### src/rtl/cic_decim_sched.sv
// -----------------------------------------------------------------------------
// cic_decim_sched
//
// Rate scheduler for a single CIC decimator (N integrators, N combs of delay M).
// Converts a sparse input-sample strobe into the filter's input-rate (fil_eni)
// and output-rate (fil_eno) clock enables for a runtime-programmable ratio.
// A ratio change resets and flushes the filter; the first N*M+1 decimated
// outputs after a flush are treated as warm-up and never flagged valid.
//
// Ports
//   clk        system clock
//   rst        synchronous reset, active high
//   in_valid   one-cycle strobe: new sample present on the CIC input
//   cfg_r      requested decimation ratio, sampled when cfg_wr=1
//   cfg_wr     one-cycle request to load cfg_r (ignored while cfg_busy)
//   cfg_busy   high while the filter is being flushed
//   cur_r      ratio currently in force
//   phase      input samples accepted in the current output period
//   fil_rst    synchronous reset to the CIC
//   fil_eni    CIC input-rate enable
//   fil_eno    CIC output-rate enable
//   out_valid  CIC output register holds a valid decimated sample
//   drop_cnt   input strobes discarded during flush (saturating)
// -----------------------------------------------------------------------------
module cic_decim_sched #(
   parameter  int RMAX      = 64,
   parameter  int R_DEF     = 4,
   parameter  int N         = 2,
   parameter  int M         = 1,
   parameter  int FLUSH_CYC = 4,
   localparam int RW        = $clog2(RMAX + 1)
) (
   input  logic          clk,
   input  logic          rst,
   input  logic          in_valid,
   input  logic [RW-1:0] cfg_r,
   input  logic          cfg_wr,
   output logic          cfg_busy,
   output logic [RW-1:0] cur_r,
   output logic [RW-1:0] phase,
   output logic          fil_rst,
   output logic          fil_eni,
   output logic          fil_eno,
   output logic          out_valid,
   output logic [15:0]   drop_cnt
);

   localparam int WARM = N * M + 1;
   localparam int WW   = $clog2(WARM + 1);
   localparam int FW   = (FLUSH_CYC > 1) ? $clog2(FLUSH_CYC) : 1;

   typedef enum logic [1:0] {
      S_FLUSH  = 2'd0,
      S_WARMUP = 2'd1,
      S_RUN    = 2'd2
   } state_t;

   state_t        state, state_nxt;
   logic [FW-1:0] flush_cnt;
   logic [WW-1:0] warm_cnt;
   logic          cfg_acc;
   logic          last_phase;

   function automatic logic [RW-1:0] clamp_r(input logic [RW-1:0] r);
      if (r < RW'(2))
         return RW'(2);
      else if (r > RW'(RMAX))
         return RW'(RMAX);
      else
         return r;
   endfunction

   function automatic logic [15:0] sat_inc16(input logic [15:0] v);
      return (v == 16'hFFFF) ? v : v + 16'd1;
   endfunction

   assign last_phase = (phase == cur_r - RW'(1));

   // Enables are combinational so the CIC sees them in the same cycle as the
   // strobe. A configuration accept always wins over a coincident sample.
   always_comb begin
      state_nxt = state;
      cfg_busy  = rst;
      fil_rst   = rst;
      cfg_acc   = 1'b0;
      fil_eni   = 1'b0;
      fil_eno   = 1'b0;
      case (state)
         S_FLUSH: begin
            cfg_busy = 1'b1;
            fil_rst  = 1'b1;
            if (flush_cnt == FW'(FLUSH_CYC - 1))
               state_nxt = S_WARMUP;
         end
         S_WARMUP, S_RUN: begin
            cfg_acc = cfg_wr & ~rst;
            fil_eni = in_valid & ~cfg_acc & ~rst;
            fil_eno = fil_eni & last_phase;
            if (cfg_acc)
               state_nxt = S_FLUSH;
            else if (state == S_WARMUP && fil_eno && warm_cnt == WW'(WARM - 1))
               state_nxt = S_RUN;
         end
         default: state_nxt = S_FLUSH;
      endcase
   end

   always_ff @(posedge clk) begin
      if (rst)
         state <= S_FLUSH;
      else
         state <= state_nxt;
   end

   // Counters, ratio register and the registered output-valid flag
   always_ff @(posedge clk) begin
      if (rst) begin
         flush_cnt <= '0;
         warm_cnt  <= '0;
         cur_r     <= RW'(R_DEF);
         phase     <= '0;
         drop_cnt  <= '0;
         out_valid <= 1'b0;
      end else begin
         // The CIC output register updates on the eno edge, so valid lags by one.
         out_valid <= fil_eno & (state == S_RUN);
         if (state == S_FLUSH) begin
            if (in_valid)
               drop_cnt <= sat_inc16(drop_cnt);
            if (flush_cnt == FW'(FLUSH_CYC - 1)) begin
               flush_cnt <= '0;
               phase     <= '0;
               warm_cnt  <= '0;
            end else begin
               flush_cnt <= flush_cnt + FW'(1);
            end
         end else if (cfg_acc) begin
            cur_r     <= clamp_r(cfg_r);
            flush_cnt <= '0;
         end else if (fil_eni) begin
            phase <= last_phase ? '0 : phase + RW'(1);
            if (state == S_WARMUP && fil_eno)
               warm_cnt <= warm_cnt + WW'(1);
         end
      end
   end

endmodule

### config.mk
export PLATFORM = asap7
export DESIGN_NAME = cic_decim_sched
export DESIGN_NICKNAME = d
export VERILOG_FILES = /design/src/rtl/cic_decim_sched.sv
export SDC_FILE = /design/constraint.sdc
export NUM_CORES = 1
export LEC_CHECK = 0
export BUFFER_PORTS_ARGS = -buffer_cell BUFx2_ASAP7_75t_R
export CORE_MARGIN = 1.2
export CORE_UTILIZATION = 40
export CORNER = BC
export CTS_CLUSTER_DIAMETER = 5
export DETAILED_ROUTE_END_ITERATION = 7
export GPL_ROUTABILITY_DRIVEN = 0
export PLACE_DENSITY = 0.7
export SYNTH_ARGS = -nofsm -noshare
export SYNTH_HDL_FRONTEND = slang
export SYNTH_SLANG_ARGS = --single-unit
### constraint.sdc
# times in ps, capacitances in fF
create_clock -name clk -period 360 [get_ports clk]
set_clock_uncertainty 5 [all_clocks]
set_input_delay 0 -clock clk [delete_from_list [all_inputs] [get_ports clk]]
set_output_delay 0 -clock clk [all_outputs]
set_load 5 [all_outputs]
==> results of run 1 <==
## final timing paths
check | endpoint | cells past startpoint
setup / recovery | fil_eno | 6
hold / removal | phase[0]$_SDFFE_PP0P_ | 5
setup reg to reg | drop_cnt[2]$_SDFFE_PP0P_ | 6
hold reg to reg | drop_cnt[15]$_SDFFE_PP0P_ | 1
## cells by family (layout without fill, tap and decap cells)
group / Yosys count / in the layout / share of synthesized area (%)
AOI/OAI and AO/OA: 36 / 36 / 13.16
xor gates and xnor gates: 18 / 18 / 9.438
buffers and inverters: 54 / 118 / 8.961
DFF: 37 / 37 / 35.27
and+or+nand+nor: 105 / 105 / 33.17
## worst max-delay path: cells and delay by family, from the launching register on
| kind | cells | cell delay (ps) |
|---|---|---|
| AND/OR/NAND/NOR | 2 | 35 |
| flip-flops | 1 | 54 |
| XOR/XNOR | 2 | 55 |
| AO/OA/AOI/OAI | 1 | 40 |
| buffers and inverters | 1 | 19 |
## layout make-up
class / instances / area [sq um]
clock buffer: 6 / 0.5978
sequential: 37 / 10.79
multi-input combinational: 159 / 17.06
tap: 62 / 1.808
timing repair buffer: 69 / 5.045
fill: 419 / 35.53
inverter: 41 / 1.793
clock inverter: 2 / 0.1458
## metrics by stage
step / hold WS (ps) / util, % / setup WS, ps
after global placement: 18.61 / 47.85 / 116.2
after floorplan: 2.563 / - / 122.9
after detailed placement: 19.33 / 47.85 / 111.6
after CTS: 3.716 / 51.17 / 110.2
final: 4.914 / 51.17 / 110.2
after global routing: 4.010 / 51.17 / 101.7
## layer usage
layer / up-vias / track usage (%) / part of all wire, %
M7: - / 0 / 0
M4: 27 / 2.599 / 8.7
M5: 0 / 2.153 / 4.3
M2: 1227 / 12.59 / 42
M6: 0 / 0 / 0
M1: 959 / - / -
M3: 115 / 11.35 / 45
## cells in the mapped netlist (all sizes together), types with 5 or more instances
cell type   n
OR3        15
XNOR2      15
NAND2      15
AO21       12
OR5         5
OR2         6
DFFHQN     37
NOR2        6
INV        41
AND3       20
AND4        8
OA211       5
AND2       15
BUF        13
OA21        5
OR4         8
OAI21       6
## power by group through the flow
stage	Clock (uW)	Combinational, uW	Sequential (uW)
after global routing	103	36.1	161
after floorplan	0	25.5	166
after global placement	0	29.6	167
final	96.5	34.5	161
after detailed placement	0	29.7	167
after CTS	98.6	34.4	161
## registers in the layout, indices dropped and copies added (netlist names)
| register | cells |
|---|---|
| drop_cnt | 16 |
| phase | 7 |
| flush_cnt | 2 |
| out_valid | 1 |
| warm_cnt | 2 |
| state | 2 |
| cur_r | 7 |
==> impl_results.html, run 1 <==
<table>
<tr><th>Metric</th><th>Value</th></tr>
<tr><th colspan="2">Outcome</th></tr>
<tr><td>Status</td><td>complete, no violations</td></tr>
<tr><th colspan="2">Synthesis</th></tr>
<tr><td>Post-synth top area share</td><td>a little over a third</td></tr>
<tr><td>Total standard cell area after synthesis</td><td>a little over 30 sq um</td></tr>
<tr><td>Cell type with the largest total area after synthesis</td><td>DFFHQNx1_ASAP7_75t_R</td></tr>
<tr><td>Post-Synthesis Cells</td><td>250</td></tr>
<tr><td>Share of synthesized flip-flops with an asynchronous set or reset</td><td>0%</td></tr>
<tr><td>Yosys reg bits</td><td>37</td></tr>
<tr><td>Yosys cell types</td><td>27</td></tr>
<tr><td>Yosys warning total</td><td>1</td></tr>
<tr><td>Sequential cell area fraction in the yosys report</td><td>about a third</td></tr>
<tr><td>Top FF cell, synth</td><td>DFFHQNx1_ASAP7_75t_R</td></tr>
<tr><td>Largest cells by area after synthesis</td><td>DFFHQNx1_ASAP7_75t_R, XNOR2x2_ASAP7_75t_R, INVx1_ASAP7_75t_R, AND3x1_ASAP7_75t_R, AND2x2_ASAP7_75t_R</td></tr>
<tr><td>Syn Area/Cell</td><td>~0.12 sq um</td></tr>
<tr><td>Number of nets in the synthesized netlist</td><td>261</td></tr>
<tr><th colspan="2">Timing</th></tr>
<tr><td>Number of pins exceeding their max-slew limit in the final report</td><td>0</td></tr>
<tr><td>Slew headroom</td><td>80.57%</td></tr>
<tr><td>Minimum clock period</td><td>about 250 ps</td></tr>
<tr><td>Final cycle utilization of the critical path</td><td>between 60% and 70%</td></tr>
<tr><td>Number of setup violations in the final report</td><td>0</td></tr>
<tr><td>Pin slew with the least headroom to its limit</td><td>62.18 ps</td></tr>
<tr><td>Setup repair after global routing missed its margin</td><td>false</td></tr>
<tr><td>Achievable Freq</td><td>between 4 and 5 GHz</td></tr>
<tr><td>Number of hold-slack violations in the final timing report</td><td>0</td></tr>
<tr><td>Setup total negative slack</td><td>0 ps</td></tr>
<tr><th colspan="2">Min path</th></tr>
<tr><td>Tightest Hold Check Type</td><td>primary input to register</td></tr>
<tr><td>Source of the worst hold timing path</td><td>in_valid</td></tr>
<tr><th colspan="2">Placed design</th></tr>
<tr><td>Post-detailed-placement half-perimeter wirelength</td><td>roughly 420 um</td></tr>
<tr><td>Quantity of I/O buffers inserted on ports</td><td>between 40 and 50</td></tr>
<tr><td>Placed cell areas</td><td>approximately 35 sq um</td></tr>
<tr><td>Cell Count Post-Placement</td><td>approximately 350</td></tr>
<tr><th colspan="2">Power</th></tr>
<tr><td>Sequential group share of total power</td><td>around 55%</td></tr>
<tr><td>Internal power summed over all cells</td><td>214.5 uW</td></tr>
<tr><td>Power share of the clock group</td><td>between 30% and 40%</td></tr>
<tr><td>Comb power frac</td><td>11.8%</td></tr>
<tr><td>Power spent charging and discharging nets</td><td>77.42 uW</td></tr>
<tr><td>Total power per unit cell area</td><td>about 7800 nW/um^2</td></tr>
<tr><td>Leak</td><td>between 0.02 and 0.025 uW</td></tr>
<tr><td>Max rail drop VDD</td><td>2117 uV</td></tr>
<tr><td>Power consumption</td><td>between 200 and 300 uW</td></tr>
<tr><td>Switching fraction of total power</td><td>26.52%</td></tr>
<tr><th colspan="2">Final layout</th></tr>
<tr><td>Leading cell type in the layout, fill and taps excluded</td><td>BUFx2_ASAP7_75t_R</td></tr>
<tr><td>Total inserted antenna cells</td><td>0</td></tr>
<tr><td>Area Overhead vs Synth</td><td>21.73%</td></tr>
<tr><td>Commonest non-fill, non-tap cells in the layout</td><td>BUFx2_ASAP7_75t_R, INVx1_ASAP7_75t_R, DFFHQNx1_ASAP7_75t_R</td></tr>
<tr><td>Share of layout cells above drive strength 1</td><td>42.68%</td></tr>
<tr><td>Final standard cell count with taps included and fillers excluded</td><td>376</td></tr>
<tr><td>Post-layout instance area</td><td>37.24 sq um</td></tr>
<tr><td>Layout net count</td><td>between 300 and 400</td></tr>
<tr><th colspan="2">Critical path</th></tr>
<tr><td>Critical path cell sequence</td><td>XOR2x2 &gt; XNOR2x2 &gt; AND2x2 &gt; OA211x2 &gt; AND2x2 &gt; BUFx2</td></tr>
<tr><td>Capturing element type of the critical path</td><td>output pin</td></tr>
<tr><td>Worst r2r src</td><td>drop_cnt[1]$_SDFFE_PP0P_</td></tr>
<tr><td>Setup Crit Path Kind</td><td>register to output pin</td></tr>
<tr><td>Worst endpoint required time</td><td>355 ps</td></tr>
<tr><td>Startpoint type of the worst setup path</td><td>register</td></tr>
<tr><td>Flop2flop setup slack</td><td>approximately 120 ps</td></tr>
<tr><td>Arrival time of the worst setup path</td><td>245 ps</td></tr>
<tr><td>Worst-path fanout max</td><td>12</td></tr>
<tr><td>Critical-path top delay cell</td><td>DFFHQNx1_ASAP7_75t_R</td></tr>
<tr><td>Slowest cell delay on critical path</td><td>approximately 54 ps</td></tr>
<tr><td>Launch point of the critical path</td><td>phase[3]$_SDFFE_PP0P_</td></tr>
<tr><td>Most common cell on crit path</td><td>AND2x2_ASAP7_75t_R</td></tr>
<tr><th colspan="2">Global routing</th></tr>
<tr><td>Global-route total usage across every layer</td><td>5.883%</td></tr>
<tr><td>Largest net degree at the start of global routing</td><td>30</td></tr>
<tr><td>Via count of the first global-routing pass</td><td>roughly 2300</td></tr>
<tr><td>Global route total overflow</td><td>0</td></tr>
<tr><td>Wire length of the first global-routing pass</td><td>between 900 and 1000 um</td></tr>
<tr><th colspan="2">Clock network</th></tr>
<tr><td>Clock-pin slew of the registers on the worst-case setup and hold paths</td><td>~27 ps</td></tr>
<tr><td>Number of buffers created by CTS</td><td>5</td></tr>
<tr><td>Number of sinks handled by clock tree synthesis</td><td>37</td></tr>
<tr><td>Clock root buffer</td><td>BUFx2_ASAP7_75t_R</td></tr>
<tr><td>Number of H-tree branching levels</td><td>2</td></tr>
<tr><td>Number of setup buffers added after CTS</td><td>0</td></tr>
<tr><td>Clock tree from TritonCTS</td><td>done</td></tr>
<tr><td>Cts-stage hold buffer count</td><td>23</td></tr>
<tr><td>Max Buffers Root-to-Sink</td><td>2</td></tr>
<tr><td>Total of cells resized after clock tree synthesis</td><td>0</td></tr>
<tr><td>Source-to-sink clock delay at the later pin of the worst-skew pair</td><td>around 40 ps</td></tr>
<tr><th colspan="2">Floorplan</th></tr>
<tr><td>Initial Utilization</td><td>42.04%</td></tr>
<tr><td>Die area</td><td>124.2 sq um</td></tr>
<tr><td>Die extent in y</td><td>approximately 11 um</td></tr>
<tr><td>Standard cell core area</td><td>around 73 sq um</td></tr>
<tr><td>Number of rows created at floorplan</td><td>31</td></tr>
<tr><td>Count of pins on the block boundary</td><td>46</td></tr>
<tr><td>Width of the die</td><td>between 10 and 15 um</td></tr>
<tr><th colspan="2">Detailed routing</th></tr>
<tr><td>Vias after detailed routing</td><td>2328</td></tr>
<tr><td>Iteration-0 DRC Markers</td><td>32</td></tr>
<tr><td>Vias per inst</td><td>slightly above 6</td></tr>
<tr><td>M4 routed wirelength</td><td>a little over 50 um</td></tr>
<tr><td>DRC violation count after routing</td><td>0</td></tr>
<tr><td>Routed length per instance</td><td>roughly 1.6 um</td></tr>
<tr><td>Number of nets with antenna violations after detailed routing</td><td>0</td></tr>
<tr><td>Total wire length after detailed routing</td><td>slightly below 600 um</td></tr>
<tr><td>Routed M3 length</td><td>263 um</td></tr>
<tr><td>Total iterations of the first detailed-routing run</td><td>2</td></tr>
<tr><td>Sum of routed wire segments on M2</td><td>roughly 240 um</td></tr>
<tr><th colspan="2">Flow run</th></tr>
<tr><td>Reported max-cap violation count</td><td>0</td></tr>
</table>
Power figures use the tool's default switching activity.
==> run 2: changes to the inputs <==
ABC_AREA = 1   (was default)
PLACE_DENSITY = 0.69   (was 0.7)
clock period = 240 ps   (was 360 ps; I/O delays follow)
==> run 2 against run 1 <==
Against the previous run:
- clock power is 75% higher
- combinational power is 120% higher
- final cell count is 22% higher
- via count is 14% higher
- critical path depth is 4 higher
- sequential cell count stayed put
- synthesized cell count is 24% higher
- wire length is 18% higher
- total power is 67% higher
- highest routed layer unchanged
==> impl_results.html, run 2 <==
<table>
<tr><th>Metric</th><th>Value</th></tr>
<tr><th colspan="2">Global routing</th></tr>
<tr><td>Largest net degree at the start of global routing</td><td>22 (-27%)</td></tr>
<tr><td>Via count of the first global-routing pass</td><td>2606 (+15%)</td></tr>
<tr><td>Global route total overflow</td><td>0 (unchanged)</td></tr>
<tr><td>Global-route total usage across every layer</td><td>5.872% (-0.011 points)</td></tr>
<tr><td>Wire length of the first global-routing pass</td><td>1132 um (+18%)</td></tr>
<tr><th colspan="2">Critical path</th></tr>
<tr><td>Startpoint type of the worst setup path</td><td>register</td></tr>
<tr><td>Worst r2r src</td><td>drop_cnt[1]$_SDFFE_PP0P_</td></tr>
<tr><td>Worst-path fanout max</td><td>10 (-2)</td></tr>
<tr><td>Capturing element type of the critical path</td><td>register</td></tr>
<tr><td>Worst endpoint required time</td><td>262 ps (-93 ps)</td></tr>
<tr><td>Flop2flop setup slack</td><td>8 ps (-107 ps)</td></tr>
<tr><td>R2R cell count</td><td>10 (+4)</td></tr>
<tr><td>Critical register-to-register path endpoint</td><td>drop_cnt[5]$_SDFFE_PP0P_</td></tr>
<tr><td>Arrival time of the worst setup path</td><td>254 ps (+10 ps)</td></tr>
<tr><td>Setup Crit Path Kind</td><td>register to register</td></tr>
<tr><th colspan="2">Synthesis</th></tr>
<tr><td>Yosys warning total</td><td>1 (unchanged)</td></tr>
<tr><td>Syn Area/Cell</td><td>0.1207 sq um (-1.4%)</td></tr>
<tr><td>Yosys reg bits</td><td>37 (unchanged)</td></tr>
<tr><td>Number of nets in the synthesized netlist</td><td>320 (+23%)</td></tr>
<tr><td>Most common cell in the synthesized netlist</td><td>INVx1_ASAP7_75t_R</td></tr>
<tr><td>Yosys cell types</td><td>36 (+33%)</td></tr>
<tr><td>Share of synthesized flip-flops with an asynchronous set or reset</td><td>0% (unchanged)</td></tr>
<tr><td>Largest cells by area after synthesis</td><td>DFFHQNx1_ASAP7_75t_R, XOR2x2_ASAP7_75t_R, AOI21x1_ASAP7_75t_R, NAND2x1_ASAP7_75t_R, NOR2x1_ASAP7_75t_R</td></tr>
<tr><td>Total standard cell area after synthesis</td><td>37.28 sq um (+22%)</td></tr>
<tr><td>Ranking of synthesized cells by instance count</td><td>INVx1_ASAP7_75t_R, DFFHQNx1_ASAP7_75t_R, NAND2x1_ASAP7_75t_R, NOR2x1_ASAP7_75t_R, AOI21x1_ASAP7_75t_R</td></tr>
<tr><td>Post-Synthesis Cells</td><td>309 (+24%)</td></tr>
<tr><td>Top FF cell, synth</td><td>DFFHQNx1_ASAP7_75t_R</td></tr>
<tr><td>Post-synth top area share</td><td>28.94% (-6.3 points)</td></tr>
<tr><td>Sequential cell area fraction in the yosys report</td><td>28.94% (-6.3 points)</td></tr>
<tr><td>Cell type with the largest total area after synthesis</td><td>DFFHQNx1_ASAP7_75t_R</td></tr>
<tr><th colspan="2">Final layout</th></tr>
<tr><td>Share of layout cells above drive strength 1</td><td>39.95% (-2.7 points)</td></tr>
<tr><td>Layout net count</td><td>398 (+23%)</td></tr>
<tr><td>Total inserted antenna cells</td><td>0 (unchanged)</td></tr>
<tr><td>Commonest non-fill, non-tap cells in the layout</td><td>BUFx2_ASAP7_75t_R, INVx1_ASAP7_75t_R, DFFHQNx1_ASAP7_75t_R</td></tr>
<tr><td>Seq. cell area</td><td>10.79 sq um (unchanged)</td></tr>
<tr><td>Leading cell type in the layout, fill and taps excluded</td><td>BUFx2_ASAP7_75t_R</td></tr>
<tr><td>Area Overhead vs Synth</td><td>22.17%</td></tr>
<tr><td>Top register by number of flip-flops</td><td>drop_cnt</td></tr>
<tr><td>Area used by multi-input combinational logic</td><td>23.09 sq um (+35%)</td></tr>
<tr><td>Top Registers</td><td>drop_cnt: 16 flops, cur_r: 7 flops, phase: 7 flops</td></tr>
<tr><td>Number of filler cells placed in the layout</td><td>507 (+21%)</td></tr>
<tr><td>Largest register FFs</td><td>16 (unchanged)</td></tr>
<tr><th colspan="2">Clock network</th></tr>
<tr><td>Number of buffers created by CTS</td><td>5 (unchanged)</td></tr>
<tr><td>Source-to-sink clock delay at the later pin of the worst-skew pair</td><td>39 ps (about the same)</td></tr>
<tr><td>Clock root buffer</td><td>BUFx2_ASAP7_75t_R</td></tr>
<tr><td>Max Buffers Root-to-Sink</td><td>2 (unchanged)</td></tr>
<tr><td>Clock-pin slew of the registers on the worst-case setup and hold paths</td><td>27 ps (about the same)</td></tr>
<tr><td>Number of sinks handled by clock tree synthesis</td><td>37 (unchanged)</td></tr>
<tr><td>Clock tree from TritonCTS</td><td>done</td></tr>
<tr><td>Number of H-tree branching levels</td><td>2 (unchanged)</td></tr>
<tr><th colspan="2">Detailed routing</th></tr>
<tr><td>DRC violation count after routing</td><td>0 (unchanged)</td></tr>
<tr><td>Number of nets with antenna violations after detailed routing</td><td>0 (unchanged)</td></tr>
<tr><td>Vias per inst</td><td>5.819 (-6.0%)</td></tr>
<tr><td>Total iterations of the first detailed-routing run</td><td>3 (+1)</td></tr>
<tr><td>Vias after detailed routing</td><td>2665 (+14%)</td></tr>
<tr><td>Total wire length after detailed routing</td><td>686 um (+18%)</td></tr>
<tr><td>Routed length per instance</td><td>1.498 um (-3.4%)</td></tr>
<tr><td>Iteration-0 DRC Markers</td><td>39 (+22%)</td></tr>
<tr><th colspan="2">Power</th></tr>
<tr><td>Total power per unit cell area</td><td>10690 nW/um^2 (+36%)</td></tr>
<tr><td>Power consumption</td><td>486.7 uW (+67%)</td></tr>
<tr><td>Leak</td><td>0.03036 uW (+26%)</td></tr>
<tr><td>Max rail drop VDD</td><td>3529 uV (+67%)</td></tr>
<tr><th colspan="2">Placed design</th></tr>
<tr><td>Quantity of I/O buffers inserted on ports</td><td>45 (unchanged)</td></tr>
<tr><td>Post-detailed-placement half-perimeter wirelength</td><td>533.8 um (+27%)</td></tr>
<tr><th colspan="2">Timing</th></tr>
<tr><td>Pin slew with the least headroom to its limit</td><td>77.20 ps (+15.02 ps)</td></tr>
<tr><td>Number of setup violations in the final report</td><td>0 (unchanged)</td></tr>
<tr><td>Slew headroom</td><td>75.88% (-4.7 points)</td></tr>
<tr><td>Setup repair after global routing missed its margin</td><td>true</td></tr>
<tr><td>Final cycle utilization of the critical path</td><td>between 90% and 100%</td></tr>
<tr><td>Achievable Freq</td><td>between 4 and 5 GHz</td></tr>
<tr><td>Minimum clock period</td><td>~230 ps</td></tr>
<tr><td>Number of hold-slack violations in the final timing report</td><td>0 (unchanged)</td></tr>
<tr><td>Number of pins exceeding their max-slew limit in the final report</td><td>0 (unchanged)</td></tr>
<tr><td>Worst hold slack</td><td>3.845 ps (-1.069 ps)</td></tr>
<tr><th colspan="2">Min path</th></tr>
<tr><td>Source of the worst hold timing path</td><td>in_valid</td></tr>
<tr><td>Min-Delay Path Depth</td><td>5 (unchanged)</td></tr>
<tr><td>Tightest Hold Check Type</td><td>primary input to register</td></tr>
<tr><td>Hold EP</td><td>drop_cnt[15]$_SDFFE_PP0P_</td></tr>
<tr><th colspan="2">Floorplan</th></tr>
<tr><td>Count of pins on the block boundary</td><td>46 (unchanged)</td></tr>
<tr><td>Width of the die</td><td>12.05 um (+8.2%)</td></tr>
<tr><td>Standard cell core area</td><td>90.83 sq um (+25%)</td></tr>
<tr><td>Die area</td><td>145.3 sq um (+17%)</td></tr>
<tr><td>Initial Utilization</td><td>41.04% (-0.99 points)</td></tr>
<tr><td>Die extent in y</td><td>12.05 um (+8.2%)</td></tr>
<tr><td>Number of rows created at floorplan</td><td>35 (+13%)</td></tr>
<tr><th colspan="2">Outcome</th></tr>
<tr><td>Status</td><td>complete, no violations</td></tr>
<tr><th colspan="2">Flow run</th></tr>
<tr><td>Reported max-cap violation count</td><td>0 (unchanged)</td></tr>
</table>
## run 2: power breakdown
part	switching [uW]	leakage, uW	internal, uW
clock network	79.7	0.000718	89.6
logic	45.3	0.0236	31.7
registers	4.30	0.00605	236
total	129	0.0304	357
## run 2: worst max-delay path, cell delays in order, from the launching register on
cell,delay [ps]
DFFHQNx1_ASAP7_75t_R,51
NOR2x2_ASAP7_75t_R,15
NAND2x2_ASAP7_75t_R,10
NOR2x2_ASAP7_75t_R,11
NAND2x2_ASAP7_75t_R,12
NOR2x2_ASAP7_75t_R,13
AND3x4_ASAP7_75t_R,24
AND4x2_ASAP7_75t_R,29
BUFx3_ASAP7_75t_R,24
OAI21x1_ASAP7_75t_R,11
AOI21x1_ASAP7_75t_R,9
## run 2: metal layers
metal  global-route usage, %  wire, um  vias to the layer above
M6                         0         0                        0
M5                     2.314        37                        0
M7                         0         0                        -
M3                     12.15       343                      103
M4                     1.568        37                       39
M2                     12.41       267                     1403
M1                         -         -                     1120
## run 2: what timing repair did
item	4_1_cts	5_1_grt
pin swaps	0	5
endpoints found under the hold margin	33	0
hold buffers	23	0
cloned	0	0
setup buffers	2	2
gates resized for setup	0	3
endpoints found under the setup margin	1	4
## run 2: through the flow
stage	instance area, sq um	std cells	TNS, ps	setup WS [ps]	util (%)
2_1_floorplan	37.28	309	0	12.85	-
3_3_place_gp	42.53	423	0	5.473	46.82
4_1_cts	45.29	456	0	2.931	49.86
6_report	45.55	458	0	7.911	50.14
5_1_grt	45.55	458	-2.914	-2.914	50.14
3_5_place_dp	42.53	423	0	4.561	46.82
## run 2: how the worst max path moves through the flow
stage	from	to	slack, ps	cells after the start
floorplan	cur_r[1]$_SDFFE_PP0P_	phase[1]$_SDFFE_PP0P_	13	12
global placement	cur_r[0]$_SDFFE_PP0P_	phase[1]$_SDFFE_PP0P_	5	12
detailed placement	cur_r[0]$_SDFFE_PP0P_	phase[1]$_SDFFE_PP0P_	5	12
CTS	cur_r[2]$_SDFFE_PP1P_	fil_eno	3	9
global route	cur_r[1]$_SDFFE_PP0P_	fil_eno	-3	9
finish	drop_cnt[1]$_SDFFE_PP0P_	drop_cnt[5]$_SDFFE_PP0P_	8	10
## run 2: cell families (layout without fill, tap and decap cells)
kind of cell,after synthesis,after routing,share of synthesized area [%]
buf+inv,66,145,9.269
compound gates,69,69,21.00
flops,37,37,28.94
xor+xnor,24,24,10.44
simple gates,113,113,30.35
## run 2: layout make-up
| type | instances | area share, % |
|---|---|---|
| Sequential cell | 37 | 23.69 |
| Timing Repair Buffer | 79 | 13.16 |
| Multi-Input combinational cell | 206 | 50.70 |
| Clock buffer | 8 | 1.985 |
| Inverter | 58 | 5.986 |
| Tap cell | 70 | 4.481 |
==> run 3: changes to the inputs <==
CORE_UTILIZATION = 50   (was 40)
PLACE_DENSITY = 0.81   (was 0.69)
==> run 3 against run 2 <==
Against the previous run:
- hold slack worse by 3.0 ps
- total power decreased by 2.3%
- final cell count shrank 1.5%
- register-to-register slack about the same
- critical path type is now register to output pin
- largest power group unchanged
==> impl_results.html, run 3 (synthesis gave the netlist of run 2 again) <==
<table>
<tr><th>Metric</th><th>Value</th></tr>
<tr><th colspan="2">Critical path</th></tr>
<tr><td>Capturing element type of the critical path</td><td>output pin</td></tr>
<tr><td>Worst-path fanout max</td><td>3 (-7)</td></tr>
<tr><td>Setup Crit Path Kind</td><td>register to output pin</td></tr>
<tr><td>Most common cell on crit path</td><td>NAND2x1_ASAP7_75t_R</td></tr>
<tr><td>WP depth</td><td>9 (-1)</td></tr>
<tr><td>Count of buffer and inverter cells on the critical path</td><td>2 (+1)</td></tr>
<tr><td>Worst endpoint required time</td><td>235 ps (-27 ps)</td></tr>
<tr><td>Critical path cell sequence</td><td>NAND2x2 &gt; BUFx6f &gt; OAI21x1 &gt; NAND2x1 &gt; XOR2x2 &gt; NAND2x1 &gt; NOR2x1 &gt; AND3x1 &gt; BUFx3</td></tr>
<tr><td>Slowest cell delay on critical path</td><td>50 ps (about the same)</td></tr>
<tr><td>Critical-path top delay cell</td><td>DFFHQNx1_ASAP7_75t_R</td></tr>
<tr><td>R2R cell count</td><td>10 (unchanged)</td></tr>
<tr><td>Arrival time of the worst setup path</td><td>228 ps (-27 ps)</td></tr>
<tr><td>Family with the most delay on the worst path</td><td>simple AND/OR/NAND/NOR gates</td></tr>
<tr><td>Startpoint type of the worst setup path</td><td>register</td></tr>
<tr><th colspan="2">Detailed routing</th></tr>
<tr><td>Number of nets with antenna violations after detailed routing</td><td>0 (unchanged)</td></tr>
<tr><td>Routed length per instance</td><td>1.550 um (+3.5%)</td></tr>
<tr><td>Vias per inst</td><td>5.987 (+2.9%)</td></tr>
<tr><td>Iteration-0 DRC Markers</td><td>33 (-15%)</td></tr>
<tr><td>Vias after detailed routing</td><td>2700 (+1.3%)</td></tr>
<tr><td>Total wire length after detailed routing</td><td>699 um (+1.9%)</td></tr>
<tr><td>Total iterations of the first detailed-routing run</td><td>4 (+1)</td></tr>
<tr><td>DRC violation count after routing</td><td>0 (unchanged)</td></tr>
<tr><th colspan="2">Final layout</th></tr>
<tr><td>Top register by number of flip-flops</td><td>drop_cnt</td></tr>
<tr><td>Leading cell type in the layout, fill and taps excluded</td><td>BUFx2_ASAP7_75t_R</td></tr>
<tr><td>Commonest non-fill, non-tap cells in the layout</td><td>BUFx2_ASAP7_75t_R, INVx1_ASAP7_75t_R, DFFHQNx1_ASAP7_75t_R</td></tr>
<tr><td>Share of layout cells above drive strength 1</td><td>39.85% (-0.10 points)</td></tr>
<tr><td>Total inserted antenna cells</td><td>0 (unchanged)</td></tr>
<tr><td>Layout net count</td><td>399 (+0.25%)</td></tr>
<tr><td>Largest register FFs</td><td>16 (unchanged)</td></tr>
<tr><td>Area Overhead vs Synth</td><td>21.39%</td></tr>
<tr><td>Top Registers</td><td>drop_cnt: 16 flops, cur_r: 7 flops, phase: 7 flops</td></tr>
<tr><th colspan="2">Outcome</th></tr>
<tr><td>Status</td><td>complete, no violations</td></tr>
<tr><th colspan="2">Timing</th></tr>
<tr><td>Setup repair after global routing missed its margin</td><td>true</td></tr>
<tr><td>Achievable Freq</td><td>4.297 GHz (-0.27%)</td></tr>
<tr><td>Number of hold-slack violations in the final timing report</td><td>0 (unchanged)</td></tr>
<tr><td>Minimum clock period</td><td>232.7 ps (+0.6391 ps)</td></tr>
<tr><td>Slew headroom</td><td>76.67% (+0.79 points)</td></tr>
<tr><td>Number of pins exceeding their max-slew limit in the final report</td><td>0 (unchanged)</td></tr>
<tr><td>Pin slew with the least headroom to its limit</td><td>74.66 ps (-2.533 ps)</td></tr>
<tr><td>Setup total negative slack</td><td>0 ps (unchanged)</td></tr>
<tr><td>Final cycle utilization of the critical path</td><td>96.97% (+0.27 points)</td></tr>
<tr><td>Number of setup violations in the final report</td><td>0 (unchanged)</td></tr>
<tr><td>Worst hold slack</td><td>0.8493 ps (-2.996 ps)</td></tr>
<tr><th colspan="2">Clock network</th></tr>
<tr><td>Number of H-tree branching levels</td><td>2 (unchanged)</td></tr>
<tr><td>Number of sinks handled by clock tree synthesis</td><td>37 (unchanged)</td></tr>
<tr><td>Max Buffers Root-to-Sink</td><td>2 (unchanged)</td></tr>
<tr><td>Clock root buffer</td><td>BUFx2_ASAP7_75t_R</td></tr>
<tr><td>Clock-pin slew of the registers on the worst-case setup and hold paths</td><td>28 ps (about the same)</td></tr>
<tr><td>Clock tree from TritonCTS</td><td>done</td></tr>
<tr><td>Source-to-sink clock delay at the later pin of the worst-skew pair</td><td>40 ps (about the same)</td></tr>
<tr><td>Number of buffers created by CTS</td><td>5 (unchanged)</td></tr>
<tr><th colspan="2">Min path</th></tr>
<tr><td>Tightest Hold Check Type</td><td>primary input to register</td></tr>
<tr><td>Min-Delay Path Depth</td><td>5 (unchanged)</td></tr>
<tr><th colspan="2">Placed design</th></tr>
<tr><td>Quantity of I/O buffers inserted on ports</td><td>45 (unchanged)</td></tr>
<tr><td>Post-detailed-placement half-perimeter wirelength</td><td>537.7 um (+0.73%)</td></tr>
<tr><th colspan="2">Floorplan</th></tr>
<tr><td>Die extent in y</td><td>11.03 um (-8.5%)</td></tr>
<tr><td>Standard cell core area</td><td>71.86 sq um (-21%)</td></tr>
<tr><td>Die area</td><td>121.7 sq um (-16%)</td></tr>
<tr><td>Number of rows created at floorplan</td><td>31 (-11%)</td></tr>
<tr><td>Count of pins on the block boundary</td><td>46 (unchanged)</td></tr>
<tr><td>Width of the die</td><td>11.03 um (-8.5%)</td></tr>
<tr><td>Initial Utilization</td><td>51.88% (+11 points)</td></tr>
<tr><th colspan="2">Flow run</th></tr>
<tr><td>Reported max-cap violation count</td><td>0 (unchanged)</td></tr>
<tr><th colspan="2">Global routing</th></tr>
<tr><td>Wire length of the first global-routing pass</td><td>1161 um (+2.6%)</td></tr>
<tr><td>M2 GRT Util</td><td>15.96% (+3.5 points)</td></tr>
<tr><td>Global-route total usage across every layer</td><td>7.194% (+1.3 points)</td></tr>
<tr><td>GRT busiest layer</td><td>M2</td></tr>
<tr><td>Routing usage on M4</td><td>2.418% (+0.85 points)</td></tr>
<tr><td>Global route total overflow</td><td>0 (unchanged)</td></tr>
<tr><td>M3 global-route usage</td><td>14.59% (+2.4 points)</td></tr>
<tr><td>Largest net degree at the start of global routing</td><td>22 (unchanged)</td></tr>
<tr><td>Via count of the first global-routing pass</td><td>2646 (+1.5%)</td></tr>
<tr><th colspan="2">Power</th></tr>
<tr><td>Max rail drop VDD</td><td>3087 uV (-13%)</td></tr>
<tr><td>Total power per unit cell area</td><td>10500 nW/um^2 (-1.7%)</td></tr>
<tr><td>Leak</td><td>0.03042 uW (+0.20%)</td></tr>
</table>
run 3: worst register-to-register path, stage by stage, from the launching register on:
cell,delay [ps]
DFFHQNx1_ASAP7_75t_R,51
NOR2x2_ASAP7_75t_R,15
NAND2x2_ASAP7_75t_R,11
NOR2x2_ASAP7_75t_R,12
NAND2x2_ASAP7_75t_R,12
NOR2x2_ASAP7_75t_R,13
AND3x4_ASAP7_75t_R,24
AND4x2_ASAP7_75t_R,29
BUFx3_ASAP7_75t_R,26
OAI21x1_ASAP7_75t_R,12
AOI21x1_ASAP7_75t_R,9
run 3: metrics by stage:
stage	utilization [%]	total power (uW)	cell area [sq um]	std cells	worst slack (ps)
after global routing	62.97	487.2	45.26	451	-1.709
after global placement	58.90	319.1	42.33	416	7.885
final	62.97	475.4	45.26	451	7.272
after CTS	62.49	476.1	44.91	448	1.723
after detailed placement	58.90	319.6	42.33	416	6.301
after floorplan	-	307.9	37.28	309	12.85
run 3: final cells by class:
| class | count | area, sq um |
|---|---|---|
| clock buffers | 7 | 0.7144 |
| clock inverters | 1 | 0.1021 |
| fillers | 386 | 26.61 |
| inverters | 58 | 2.712 |
| multi-input cells | 206 | 23.05 |
| flip-flops and latches | 37 | 10.79 |
| well taps | 62 | 1.808 |
| repair buffers | 80 | 6.080 |
run 3: worst paths after layout:
check	slack (ps)	end	start
max	7	fil_eno	cur_r[0]$_SDFFE_PP0P_
min	0.8	drop_cnt[15]$_SDFFE_PP0P_	in_valid
max reg2reg	8	drop_cnt[10]$_SDFFE_PP0P_	drop_cnt[1]$_SDFFE_PP0P_
min reg2reg	33	drop_cnt[15]$_SDFFE_PP0P_	drop_cnt[15]$_SDFFE_PP0P_
run 3: layer usage:
| metal | share of wire, % | wire length, um |
|---|---|---|
| M2 | 39 | 272 |
| M3 | 49 | 340 |
| M4 | 9.4 | 66 |
| M5 | 2.7 | 19 |
| M6 | 0 | 0 |
| M7 | 0 | 0 |
run 3: power breakdown:
| group | switching [uW] | leakage (uW) | internal (uW) | total, uW |
|---|---|---|---|---|
| Clock | 87.2 | 0.000614 | 70.2 | 157 |
| Sequential | 3.62 | 0.00605 | 236 | 240 |
| Combinational | 46.1 | 0.0238 | 32.2 | 78.3 |
| Total | 137 | 0.0304 | 338 | 475 |
run 3: what timing repair did:
action | 4_1_cts | 5_1_grt
pin swaps | 0 | 2
resized for setup | 0 | 2
hold buffers | 23 | 0
setup buffers | 1 | 3
setup endpoints to repair | 1 | 3
hold endpoints to repair | 33 | 0
